### src/rtl/supbd_pkg.sv
// Shared definitions for the supplementary bubble data transmitter.
package supbd_pkg;

  localparam int SUPBD_LEN_DEF = 14;

  typedef enum logic [1:0] {
    ST_IDLE  = 2'd0,
    ST_START = 2'd1,
    ST_SHIFT = 2'd2,
    ST_ENDP  = 2'd3
  } supbd_st_e;

endpackage

### src/rtl/mdl_supbdtx_shifter.sv
// Shift register, bit counter and running parity for one transfer.
module mdl_supbdtx_shifter #(
  parameter int LEN = supbd_pkg::SUPBD_LEN_DEF
) (
  input  logic           i_MCLK,
  input  logic           i_RST,
  input  logic           clr,
  input  logic           load,
  input  logic           shift,
  input  logic [LEN-1:0] data,
  output logic           msb,
  output logic           cnt_zero,
  output logic           parity
);

  localparam int CW = (LEN > 1) ? $clog2(LEN) : 1;

  logic [LEN-1:0] sreg;
  logic [CW-1:0]  cnt;

  assign msb      = sreg[LEN-1];
  assign cnt_zero = (cnt == '0);

  // Load on accept, shift MSB-first on each emitted bit; counter saturates at 0.
  always_ff @(posedge i_MCLK or posedge i_RST) begin
    if (i_RST) begin
      sreg   <= '0;
      cnt    <= '0;
      parity <= 1'b0;
    end else if (clr) begin
      sreg   <= '0;
      cnt    <= '0;
      parity <= 1'b0;
    end else if (load) begin
      sreg   <= data;
      cnt    <= CW'(LEN - 1);
      parity <= 1'b1;
    end else if (shift) begin
      sreg   <= {sreg[LEN-2:0], 1'b0};
      parity <= parity ^ sreg[LEN-1];
      if (!cnt_zero) cnt <= cnt - 1'b1;
    end
  end

endmodule

### src/rtl/mdl_supbdtx.sv
// Supplementary bubble data serial transmitter: START pulse, MSB-first
// bit stream on bit-slot strobes, END pulse carrying odd parity.
module mdl_supbdtx
  import supbd_pkg::*;
#(
  parameter int SUPBD_LEN = SUPBD_LEN_DEF
) (
  input  logic                 i_MCLK,
  input  logic                 i_RST,
  input  logic                 i_CLK2M_PCEN_n,
  input  logic                 i_SYS_RUN_FLAG,
  input  logic                 i_LOAD,
  input  logic [SUPBD_LEN-1:0] i_DATA,
  input  logic                 i_BITSLOT,
  output logic                 o_SUPBD_START_n,
  output logic                 o_SUPBD_ACT_n,
  output logic                 o_SUPBD_DOUT,
  output logic                 o_SUPBD_STB,
  output logic                 o_SUPBD_END_n,
  output logic                 o_PARITY,
  output logic                 o_BUSY
);

  supbd_st_e state, state_nxt;
  logic      step, ld, sh, clr;
  logic      msb, cnt_zero, par;

  assign step   = ~i_CLK2M_PCEN_n;
  assign o_BUSY = (state != ST_IDLE);

  mdl_supbdtx_shifter #(.LEN(SUPBD_LEN)) u_shifter (
    .i_MCLK   (i_MCLK),
    .i_RST    (i_RST),
    .clr      (clr),
    .load     (ld),
    .shift    (sh),
    .data     (i_DATA),
    .msb      (msb),
    .cnt_zero (cnt_zero),
    .parity   (par)
  );

  // Next state and shifter controls; a dropped run flag overrides everything.
  always_comb begin
    state_nxt = state;
    ld        = 1'b0;
    sh        = 1'b0;
    clr       = 1'b0;
    if (step) begin
      if (!i_SYS_RUN_FLAG) begin
        state_nxt = ST_IDLE;
        clr       = 1'b1;
      end else begin
        case (state)
          ST_IDLE:  if (i_LOAD) begin
                      state_nxt = ST_START;
                      ld        = 1'b1;
                    end
          ST_START: state_nxt = ST_SHIFT;
          ST_SHIFT: if (i_BITSLOT) begin
                      sh = 1'b1;
                      if (cnt_zero) state_nxt = ST_ENDP;
                    end
          ST_ENDP:  state_nxt = ST_IDLE;
          default:  state_nxt = ST_IDLE;
        endcase
      end
    end
  end

  // State register.
  always_ff @(posedge i_MCLK or posedge i_RST) begin
    if (i_RST) state <= ST_IDLE;
    else       state <= state_nxt;
  end

  // Registered outputs follow the state being entered, so they hold between steps.
  always_ff @(posedge i_MCLK or posedge i_RST) begin
    if (i_RST) begin
      o_SUPBD_START_n <= 1'b1;
      o_SUPBD_ACT_n   <= 1'b1;
      o_SUPBD_END_n   <= 1'b1;
      o_SUPBD_DOUT    <= 1'b0;
      o_SUPBD_STB     <= 1'b0;
      o_PARITY        <= 1'b0;
    end else if (step) begin
      o_SUPBD_START_n <= (state_nxt != ST_START);
      o_SUPBD_ACT_n   <= (state_nxt == ST_IDLE);
      o_SUPBD_END_n   <= (state_nxt != ST_ENDP);
      o_SUPBD_DOUT    <= sh & msb;
      o_SUPBD_STB     <= sh;
      // Final parity folds in the last bit as it leaves the register.
      o_PARITY        <= (sh && cnt_zero) ? (par ^ msb) : 1'b0;
    end
  end

endmodule

### config.mk
export PLATFORM = asap7
export DESIGN_NAME = mdl_supbdtx
export DESIGN_NICKNAME = d
export VERILOG_FILES = /design/src/rtl/supbd_pkg.sv /design/src/rtl/mdl_supbdtx_shifter.sv /design/src/rtl/mdl_supbdtx.sv
export SDC_FILE = /design/constraint.sdc
export NUM_CORES = 1
export LEC_CHECK = 0
export ABC_AREA = 1
export BUFFER_PORTS_ARGS = -buffer_cell BUFx4_ASAP7_75t_R
export CAP_MARGIN = 5
export CORE_AREA = 1 1 7.8 8
export CORNER = TC
export CTS_CLUSTER_SIZE = 10
export DETAILED_ROUTE_END_ITERATION = 10
export DIE_AREA = 0 0 8.8 9
export PLACE_DENSITY = 0.86
export SYNTH_ARGS = -nofsm -noshare
export SYNTH_HDL_FRONTEND = slang
export SYNTH_SLANG_ARGS = --single-unit
### constraint.sdc
# times in ps, capacitances in fF
create_clock -name i_MCLK -period 610 [get_ports i_MCLK]
set_clock_uncertainty 15 [all_clocks]
set_input_delay 152.5 -clock i_MCLK [delete_from_list [all_inputs] [get_ports i_MCLK]]
set_output_delay 152.5 -clock i_MCLK [all_outputs]
set_load 2 [all_outputs]
; Yosys cells after proc, flatten, opt, wreduce, memory -nomap -nowiden
; Cells that the tools add are included.
[op_classes]
n_eq_ne = 6
n_bitwise = 2
reduce_logical = 7
addsub = 1
mux = 27
[ops]
columns = op, n
row1 = $mux 14, 3
row2 = $mux 4, 4
row3 = $mux 1, 14
row4 = $mux 2, 5
row5 = $pmux 2 s4, 1
row6 = $eq 2x2->1 const B, 2
row7 = $logic_not 2->1, 2
row8 = $logic_not 4->1, 1
row9 = $sub 4x1->4 const B, 1
row10 = $ne 3x3->1 const B, 1
row11 = $reduce_bool 3->1, 1
row12 = $eq 2x1->1 const B, 1
row13 = $ne 2x1->1 const B, 1
row14 = $ne 2x2->1 const B, 1
row15 = $reduce_and 2->1, 1
row16 = $reduce_bool 2->1, 1
row17 = $and 1x1->1, 1
row18 = $logic_and 1x1->1, 1
row19 = $xor 1x1->1, 1
[word_totals]
inputBits = 20
word_cells = 53
output_inout_bits = 7
regBits = 27

; Logic depth before layout (Yosys ltp)
; Gate-level depths: netlist of run 1.
[logic_depth]
depth_word = 7
ltp_mapped = 8
depth_no_buf = 7

; Cells and area by module
; A second synthesis of run 1 with hierarchy kept.
[unflattened]
cells_unflattened = 160
area_unflattened_um2 = 23.299
[by_module_without_submodules]
columns = module, cells_per_inst, n_inst, seq_area_each_um2, area_each_um2
row1 = mdl_supbdtx_shifter, 114, 1, 7.203, 16.607
row2 = mdl_supbdtx, 46, 1, 3.033, 6.692

; Least setup slack after synthesis of run 1
; No wires, ideal clock.
[synth_path]
path_type = input to register
start = in i_CLK2M_PCEN_n
end = reg o_SUPBD_ACT_n
path_slack_ps = 268.8
stages = 7
t_arrival_ps = 302.4
required_time_ps = 571.3
setup_ps = 23.7
path_buffers = 2
path_cell_list = BUFx6f > INVx4 > NAND3x2 > NOR2x2 > BUFx6f > AO21x1 > OAI21x1
[synth_between]
elab_chain_len = 2
[synth_rtl]
columns = element, line
row1 = from (decl), mdl_supbdtx.sv:10  ; input logic i_CLK2M_PCEN_n,
row2 = $mux 2, mdl_supbdtx.sv:49  ; if (step) begin
row3 = $logic_not 2->1, mdl_supbdtx.sv:88  ; o_SUPBD_ACT_n <= (state_nxt == ST_IDLE);
row4 = to (signal assigned), mdl_supbdtx.sv:88
row5 = to (decl), mdl_supbdtx.sv:16  ; output logic o_SUPBD_ACT_n,
; Parallel ways exist; a longest one is shown, timed or not.
; A chain may end at the register's enable or synchronous reset.

; Final worst setup path of run 1
[layout_path]
start = in i_SYS_RUN_FLAG
end = reg u_shifter.sreg[2]
[layout_between]
elab_chain_len = 4
word_cells_on_any_way = 9
cone_classes = mux (8) / reduce/logical (1)
[layout_rtl]
columns = element, line
row1 = from (decl), mdl_supbdtx.sv:11  ; input logic i_SYS_RUN_FLAG,
row2 = $mux 1, mdl_supbdtx.sv:50  ; if (!i_SYS_RUN_FLAG) begin
row3 = $mux 1, mdl_supbdtx.sv:49
row4 = $mux 14, mdl_supbdtx_shifter.sv:34  ; end else if (load) begin
row5 = $mux 14, mdl_supbdtx_shifter.sv:30  ; end else if (clr) begin
row6 = to (signal assigned), mdl_supbdtx_shifter.sv:35  ; sreg <= data;
row7 = to (signal assigned), mdl_supbdtx_shifter.sv:39  ; sreg <= {sreg[LEN-2:0], 1'b0};
row8 = to (decl), mdl_supbdtx_shifter.sv:18  ; logic [LEN-1:0] sreg;
; Parallel ways exist; a longest one is shown, timed or not.

==> results of run 1 <==
worst max-delay path by stage:
stage / start / to
floorplan: i_CLK2M_PCEN_n / o_SUPBD_ACT_n$_DFFE_PP1N_
global placement: i_SYS_RUN_FLAG / u_shifter.parity$_DFFE_PP0P_
detailed placement: i_SYS_RUN_FLAG / u_shifter.sreg[6]$_DFFE_PP0P_
CTS: i_SYS_RUN_FLAG / u_shifter.sreg[6]$_DFFE_PP0P_
global route: i_SYS_RUN_FLAG / u_shifter.sreg[6]$_DFFE_PP0P_
finish: i_SYS_RUN_FLAG / u_shifter.sreg[2]$_DFFE_PP0P_
cell usage after synthesis, drive strengths merged (3+ instances only):
master,number
NOR2,39
INV,33
DFFASRHQN,27
NAND3,22
OAI21,20
NAND2,17
AND3,13
BUF,11
AO21,4
AOI21,4
XOR2,3
kinds of logic (layout without fill, tap and decap cells):
kind of cell	Yosys count	after routing	synth area share [%]
AO/OA/AOI/OAI	31	31	12.76
XOR/XNOR	4	4	2.329
buffers and inverters	44	64	10.69
flip-flops	27	27	37.16
other	1	27	0.1588
AND/OR/NAND/NOR	93	93	36.90
flip-flops by register name, indices dropped and copies added, names as in the netlist:
| register | flops |
|---|---|
| u_shifter.sreg | 14 |
| u_shifter.cnt | 4 |
| state | 2 |
| o_PARITY | 1 |
| o_SUPBD_ACT_n | 1 |
| o_SUPBD_DOUT | 1 |
| o_SUPBD_END_n | 1 |
| o_SUPBD_START_n | 1 |
| o_SUPBD_STB | 1 |
| u_shifter.parity | 1 |
routing by layer:
| metal | GRT usage, % | up-vias |
|---|---|---|
| M7 | 0 | - |
| M3 | 14.29 | 69 |
| M5 | 2.193 | 0 |
| M1 | - | 688 |
| M4 | 1.667 | 21 |
| M6 | 0 | 0 |
| M2 | 16.17 | 956 |
worst register-to-register path: stages (launching register included):
cell and delay (ps):
DFFASRHQNx1 105, NAND2x2 34, NOR2x2 39, NAND2x2 75, AO21x1 106, OAI21x1 27
through the flow:
stage / utilization, % / total power (W) / cell area (um2)
2_1_floorplan: - / 0.00009925 / 28.68
3_3_place_gp: 68.96 / 0.0001056 / 31.42
3_5_place_dp: 68.96 / 0.0001060 / 31.42
4_1_cts: 69.63 / 0.0001279 / 31.73
5_1_grt: 69.63 / 0.0001321 / 31.73
6_report: 69.63 / 0.0001275 / 31.73
final cells by class:
cell class,instances,area [um2],share of cell area (%)
flip-flops and latches,27,10.24,32.26
inverters,33,1.487,4.687
multi-input cells,128,14.32,45.13
tie cells,27,1.181,3.722
well taps,50,1.458,4.596
clock buffers,3,0.2187,0.6893
repair buffers,27,2.741,8.640
clock inverters,1,0.08748,0.2757
power by group through the flow:
stage               clock network [W]  logic (W)  registers [W]
finish                      0.0000229  0.0000567      0.0000479
global route                0.0000242  0.0000595      0.0000484
CTS                         0.0000232  0.0000568      0.0000479
detailed placement                  0  0.0000567      0.0000493
global placement                    0  0.0000564      0.0000492
floorplan                           0  0.0000514      0.0000478
==> results by group, run 1 <==
Flow run
  – Maxcap violations: 0

Critical path
  – CP most frequent cell: NAND2x2
  – CP cell instances: BUFx4, NAND2x2, NOR2x2, NAND2x2, AO21x1, OAI21x1
  – Reg-to-Reg Start: state[0]$_DFF_PP0_
  – WP data required: approximately 630 ps
  – CP Capture Type: flop
  – CP Depth: 6
  – Worst path max stage delay: about 94 ps
  – WP buf/inv: 1
  – Reg2reg end: u_shifter.parity$_DFFE_PP0P_
  – CP Class: primary input to flop
  – Crit-path slowest cell: AO21x1
  – CP Max Fanout: 20
  – Crit path launch type: primary input
  – Worst reg-to-reg setup slack: 207 ps
  – R2R depth: 5
  – Crit path DAT: approximately 430 ps
  – Crit path max-delay family: compound AO/OA/AOI/OAI gates

Pwr
  – Clock power share: 17.9%
  – Peak VDD IR: 1.176 mV
  – P_leak: around 22 nW
  – Sw Ratio: 43.99%
  – Int Power: just over 0.00007 W
  – Comb power frac: between 40 and 50%
  – PwrDens: about 4000 mW/mm2
  – Switching power: 0.00005611 W
  – Reg power frac: 37.6%

STA
  – Setup tns final: 0 ps
  – Fmax: roughly 2400 MHz
  – RSZ-0062 raised after global routing: false
  – Max-slew violations: 0
  – Setup violators final: 0
  – Hold slack: ~42 ps
  – Setup WS post-layout: 199.1 ps
  – Hold Vio Cnt, Final: 0
  – Slew @ Worst Pin: around 250 ps
  – Final min period: between 400 and 500 ps
  – Max_slew headroom: 21.07%
  – Crit share post-route: 67.36%

Synth
  – Leading post-synthesis cells by cell area: DFFASRHQNx1 (37%), NAND3x1 (12%), NOR2x1 (12%), OAI21x1 (8.5%), INVx1 (5.1%)
  – Area fraction of the dominant cell type after synthesis: roughly 37%
  – Yosys top cell by area: DFFASRHQNx1
  – Synth Area per Inst: 0.1377 um2
  – Seq cells post-synth: 27
  – Synth cell types: 25
  – Share of synthesized registers carrying an async set or reset: 100.0%
  – Register area share after synthesis: 37.16%
  – Post-Syn Area: between 20 and 30 um2
  – Main flop type after synthesis: DFFASRHQNx1
  – Syn Inst Count: 200
  – Yosys warning total: 1

Drt
  – M4 wire len: ~29 um
  – Post-route DRC: 0
  – DR WL M3: between 200 and 250 um
  – Max Used Layer: M5
  – Initial DRC Count: 30
  – Routed Antenna Nets: 0
  – Via Count: ~1,700
  – Vias per cell: ~5.9
  – Wirelength, routed: between 400 and 500 um
  – Post-DR wirelength/cell: 1.449 um
  – M2 wire length: between 150 and 200 um
  – Iteration count of the initial detailed-routing pass: 3

Finish
  – Layout Area Growth over Synthesis: 15.19%
  – FILL cells: 249
  – Diodes inserted: 0
  – Layout Nets: between 200 and 300
  – Most frequent cells in the layout: NOR2x1 (37), INVx1 (32), DFFASRHQNx1 (27), TIEHIx1 (27), BUFx4 (26)
  – Final Instance Count excl. Fillers: about 300
  – Layout cell share with drive strength beyond 1: between 15 and 20%
  – Most common cell after layout, fill and taps aside: NOR2x1

CTS
  – Post-CTS resize count: 0
  – Worst skew pair latency: 53 ps
  – Cts hold-fix bufs: 0
  – Clock transition at path regs: 49 ps
  – CTS Buf Count: 3
  – Root Driver: BUFx2
  – Clk buf depth: 2
  – H-tree levels: 1
  – CTS tree: done
  – Clk sink count: 27
  – Post-CTS Setup Repair Bufs: 0

Hold path
  – WHS Endpoint: u_shifter.sreg[0]$_DFFE_PP0P_
  – WHS Path Cells: 1
  – Worst Hold Class: flop to flop
  – Min-delay src: u_shifter.sreg[0]$_DFFE_PP0P_

Placed design
  – Place WS: roughly 150 ps
  – Placer Congestion: between 0.4 and 0.5
  – Buffers added on ports: 26
  – Placed insts: 292
  – HPWL after detailed placement: around 320 um

Run status
  – Status: finished clean

Floorplan
  – Horiz. Die Dim: between 8 and 9 um
  – Core area: around 46 um2
  – Num rows: 25
  – I/O Pins: 27
  – Die Area: approximately 79 um2
  – Initial core utilization: 60.45%
  – Die Y: ~9 um

Global routing
  – Via count of the first global-routing pass: roughly 1,700
  – Gr ovfl total: 0
  – First-pass GRT wire length: 721 um
  – Total track usage: 7.054%
  – Largest net degree at the start of global routing: 28
Note: power is estimated with default switching activity, not from simulation.
==> inputs of run 2 (changes only) <==
- CORE_AREA: 1 1 7.8 8 -> 1 1 8 8.2
- DIE_AREA: 0 0 8.8 9 -> 0 0 9 9.2
- PLACE_DENSITY: 0.86 -> 0.82
- clock period: 610 -> 409 ps (I/O delays scaled with it)
==> results by group, run 2 (synthesis gave the netlist of run 1 again) <==
Critical path
  – CP Max Fanout: 6
  – Crit path launch type: flop
  – CP Capture Type: primary output
  – Reg-to-Reg Start: state[0]$_DFF_PP0_
  – CP Class: flop to primary output
  – Reg2reg end: u_shifter.sreg[6]$_DFFE_PP0P_
  – R2R depth: 6
  – Worst reg-to-reg setup slack: a little over 90 ps
  – Crit path DAT: ~210 ps
  – WP data required: between 200 and 300 ps

CTS
  – CTS tree: done
  – Cts hold-fix bufs: 0
  – Clk sink count: 27
  – Clk buf depth: 2
  – Clock transition at path regs: between 40 and 50 ps
  – H-tree levels: 1
  – CTS Buf Count: 3
  – Post-CTS Setup Repair Bufs: 0
  – Post-CTS resize count: 0
  – Root Driver: BUFx2
  – Worst skew pair latency: a little over 50 ps

Global routing
  – Total track usage: 7.001%
  – Via count of the first global-routing pass: about 1,700
  – First-pass GRT wire length: around 740 um
  – Gr ovfl total: 0
  – Largest net degree at the start of global routing: 18

Floorplan
  – Die Area: 82.80 um2
  – Num rows: 26
  – Die Y: 9.200 um
  – Core area: between 40 and 50 um2
  – I/O Pins: 27
  – Horiz. Die Dim: around 9 um
  – Initial core utilization: between 50% and 60%

Drt
  – Via Count: around 1,800
  – M2 wire length: 162 um
  – Wirelength, routed: roughly 430 um
  – Vias per cell: 5.861
  – Post-DR wirelength/cell: roughly 1.4 um
  – Post-route DRC: 0
  – Max Used Layer: M5
  – Routed Antenna Nets: 0
  – M4 wire len: between 30 and 40 um
  – Initial DRC Count: 29
  – Iteration count of the initial detailed-routing pass: 3
  – DR WL M3: around 210 um

Pwr
  – Peak VDD IR: approximately 1.5 mV
  – P_leak: about 23 nW
  – PwrDens: a little under 6000 mW/mm2

Placed design
  – Placed cell area: 31.92 um2
  – HPWL after detailed placement: 335.5 um
  – Place WS: 72.15 ps
  – Placer Congestion: ~0.52
  – Buffers added on ports: 26

Flow run
  – Maxcap violations: 0

Hold path
  – WHS Path Cells: 1
  – Min-delay src: u_shifter.sreg[0]$_DFFE_PP0P_
  – WHS Endpoint: u_shifter.sreg[0]$_DFFE_PP0P_
  – Worst Hold Class: flop to flop

Finish
  – Top reg by flops: u_shifter.sreg
  – Multi-input gate area: between 10 and 15 um2
  – FF+latch area: just over 10 um2
  – Layout cell share with drive strength beyond 1: 19.52%
  – Largest regs: u_shifter.sreg x14, u_shifter.cnt x4, state x2
  – Layout Area Growth over Synthesis: 16.94%
  – Most frequent cells in the layout: NOR2x1 (37), INVx1 (32), DFFASRHQNx1 (27), TIEHIx1 (27), BUFx4 (26)
  – Post-route design area: around 32 um2
  – Max reg flops: 14
  – Final core utilization: about two thirds
  – Diodes inserted: 0
  – FILL cells: about 310
  – Most common cell after layout, fill and taps aside: NOR2x1
  – Layout Nets: roughly 270

STA
  – Fmax: roughly 3000 MHz
  – Hold Vio Cnt, Final: 0
  – Setup WS post-layout: 76.86 ps
  – Setup violators final: 0
  – Setup tns final: 0 ps
  – Final min period: ~330 ps
  – Max_slew headroom: about 64%
  – RSZ-0062 raised after global routing: false
  – Crit share post-route: between 80% and 90%
  – Max-slew violations: 0
  – Slew @ Worst Pin: around 110 ps

Run status
  – Status: finished clean
-- run 2: changes by cell type in the layout (fill, tap and decap cells not counted), sizes merged --
cell / before / now
BUF: 30 / 36
INV: 34 / 33
-- run 2: where the power goes --
| part | total (W) | switching (W) | internal, W |
|---|---|---|---|
| registers | 0.0000714 | 0.00000907 | 0.0000623 |
| clock network | 0.0000329 | 0.0000228 | 0.0000100 |
| logic | 0.0000858 | 0.0000496 | 0.0000362 |
| total | 0.000190 | 0.0000815 | 0.000109 |
-- run 2: critical path, cell delays in order, from the launching register on --
cell and delay (ps):
DFFASRHQNx1 103, NAND2x1 29, BUFx4 31
-- run 2: layout make-up --
type | count | area share, %
Sequential cell | 27 | 31.78
Tie cell | 27 | 3.667
Tap cell | 52 | 4.708
Multi-Input combinational cell | 128 | 44.45
Timing Repair Buffer | 32 | 9.869
Inverter | 33 | 4.617
Clock buffer | 4 | 0.9054
-- run 2: routing by layer --
metal	track usage, %	vias up
M1	-	698
M4	1.786	22
M3	13.17	84
M6	0	0
M2	16.13	972
M5	3.354	0
M7	0	-
-- run 2: worst max-delay path by stage --
stage                                   from                             to  depth (start not counted)
after floorplan               i_CLK2M_PCEN_n      o_SUPBD_ACT_n$_DFFE_PP1N_                          7
after global placement                i_LOAD  u_shifter.sreg[5]$_DFFE_PP0P_                          7
after detailed placement              i_LOAD  u_shifter.sreg[9]$_DFFE_PP0P_                          7
after CTS                 state[0]$_DFF_PP0_                         o_BUSY                          2
after global routing      state[0]$_DFF_PP0_                         o_BUSY                          2
final                     state[0]$_DFF_PP0_                         o_BUSY                          2
-- run 2: per-stage QoR --
step | hold slack (ps) | power (W) | cells
after global routing | 47.90 | 0.0001978 | 303
final | 44.38 | 0.0001901 | 303
after detailed placement | 47.52 | 0.0001598 | 299
after floorplan | 41.24 | 0.0001480 | 226
after CTS | 45.93 | 0.0001911 | 303
after global placement | 46.82 | 0.0001586 | 299
==> inputs of run 3 (changes only) <==
- CORE_AREA: 1 1 8 8.2 -> 1 1 8.4 8.6
- DIE_AREA: 0 0 9 9.2 -> 0 0 9.4 9.6
- PLACE_DENSITY: 0.82 -> 0.78
- clock period: 409 -> 285 ps (I/O delays scaled with it)
==> results by group, run 3 (synthesis gave the netlist of run 1 again) <==
Critical path
  – Crit path launch type: flop
  – CP Max Fanout: 5
  – CP Capture Type: primary output
  – R2R depth: 7
  – CP cell instances: BUFx6f, NAND2x1, BUFx4
  – CP Class: flop to primary output
  – Crit path max-delay family: flip-flops
  – CP Depth: 3
  – WP data required: about 200 ps
  – Crit-path slowest cell: DFFASRHQNx1
  – WP buf/inv: 2
  – Crit path DAT: ~190 ps
  – Worst path max stage delay: 73 ps

Finish
  – Most frequent cells in the layout: NOR2x1 (37), INVx1 (32), DFFASRHQNx1 (27), TIEHIx1 (27), BUFx4 (26)
  – Layout Nets: roughly 280
  – Most common cell after layout, fill and taps aside: NOR2x1
  – Diodes inserted: 0
  – Layout Area Growth over Synthesis: 22.02%
  – Final core utilization: 62.77%
  – Layout cell share with drive strength beyond 1: 23.19%
  – Top reg by flops: u_shifter.sreg
  – Max reg flops: 14
  – Largest regs: u_shifter.sreg x14, u_shifter.cnt x4, state x2
  – Post-route design area: between 30 and 40 um2

Drt
  – Wirelength, routed: around 450 um
  – Initial DRC Count: 13
  – Via Count: approximately 1,800
  – Routed Antenna Nets: 0
  – Post-DR wirelength/cell: 1.426 um
  – Iteration count of the initial detailed-routing pass: 2
  – Vias per cell: 5.621
  – Post-route DRC: 0

Hold path
  – Worst Hold Class: primary input to flop
  – WHS Path Cells: 3

Placed design
  – HPWL after detailed placement: 356 um
  – Placer Congestion: ~0.53
  – Place WS: around 12 ps
  – Buffers added on ports: 26
  – Placed cell area: between 30 and 40 um2

CTS
  – Cts hold-fix bufs: 0
  – CTS Buf Count: 3
  – H-tree levels: 1
  – Clock transition at path regs: between 40 and 50 ps
  – Worst skew pair latency: 52 ps
  – Clk buf depth: 2
  – CTS tree: done
  – Clk sink count: 27
  – Root Driver: BUFx2

Floorplan
  – Core area: between 50 and 60 um2
  – Die Area: 90.24 um2
  – Num rows: 27
  – I/O Pins: 27
  – Initial core utilization: approximately half
  – Horiz. Die Dim: about 9.4 um
  – Die Y: ~9.6 um

Global routing
  – Via count of the first global-routing pass: 1,724
  – Total track usage: under 10%
  – Gr ovfl total: 0
  – Largest net degree at the start of global routing: 28
  – First-pass GRT wire length: about 780 um

Pwr
  – Total Power: between 0.0002 and 0.0003 W
  – Peak VDD IR: 2.432 mV
  – P_leak: between 20 and 30 nW
  – PwrDens: between 8000 and 9000 mW/mm2

STA
  – Slew @ Worst Pin: ~52 ps
  – Setup violators final: 0
  – Fmax: ~3600 MHz
  – Crit share post-route: 97.84%
  – Hold slack: between 20 and 25 ps
  – Hold Vio Cnt, Final: 0
  – Max_slew headroom: around 84%
  – Final min period: 278.8 ps
  – Max-slew violations: 0
  – Setup WS post-layout: between 6 and 7 ps

Flow run
  – Maxcap violations: 0

Run status
  – Status: finished clean
-- run 3: cell types whose count changed in the layout (fill, tap and decap cells not counted) --
| cell | before | now |
|---|---|---|
| BUFx3 | 6 | 13 |
| BUFx6f | 0 | 5 |
-- run 3: worst register-to-register path, stage by stage, from the launching register on --
cell and delay, ps:
DFFASRHQNx1 73, BUFx3 27, NAND2x2 14, NOR2x2 21
AOI21x1 26, BUFx3 38, NAND2x1 17, OAI22x1 13
-- run 3: what timing repair did --
item	CTS	global route
setup endpoints to repair	1	1
setup buffers	1	0
gates resized for setup	0	1
-- run 3: through the flow --
| step | std cells | TNS (ps) |
|---|---|---|
| finish | 317 | 0 |
| global route | 317 | -0.8137 |
| global placement | 312 | 0 |
| floorplan | 226 | 0 |
| CTS | 317 | 0 |
| detailed placement | 312 | 0 |
-- run 3: worst paths after layout --
check | start | endpoint | slack, ps
worst min-delay path | i_DATA[0] | u_shifter.sreg[0]$_DFFE_PP0P_ | 23
min in group asynchronous | i_RST | o_PARITY$_DFFE_PP0N_ | 26
worst max-delay path | state[0]$_DFF_PP0_ | o_BUSY | 6
worst max register to register | state[0]$_DFF_PP0_ | u_shifter.sreg[0]$_DFFE_PP0P_ | 23
max in group asynchronous | i_RST | o_SUPBD_START_n$_DFFE_PP1N_ | 189
worst min register to register | u_shifter.sreg[0]$_DFFE_PP0P_ | u_shifter.sreg[0]$_DFFE_PP0P_ | 41
-- run 3: power breakdown --
group	switching [W]	internal, W	total, W
clock	0.0000343	0.0000144	0.0000488
combinational	0.0000754	0.0000599	0.000135
sequential	0.0000106	0.0000894	0.000100
-- run 3: layout make-up --
cell class,instances,area (um2)
clock buffers,4,0.2916
fillers,302,19.93
inverters,33,1.487
multi-input cells,128,14.32
flip-flops and latches,27,10.24
well taps,54,1.575
tie cells,27,1.181
repair buffers,44,4.520
-- run 3: layer usage --
layer	global-route usage, %	vias up	wire length (um)
M1	-	722	-
M2	15.89	948	171
M3	13.34	92	219
M4	1.369	20	41
M5	2.824	0	20
M6	0	0	0
M7	0	-	0
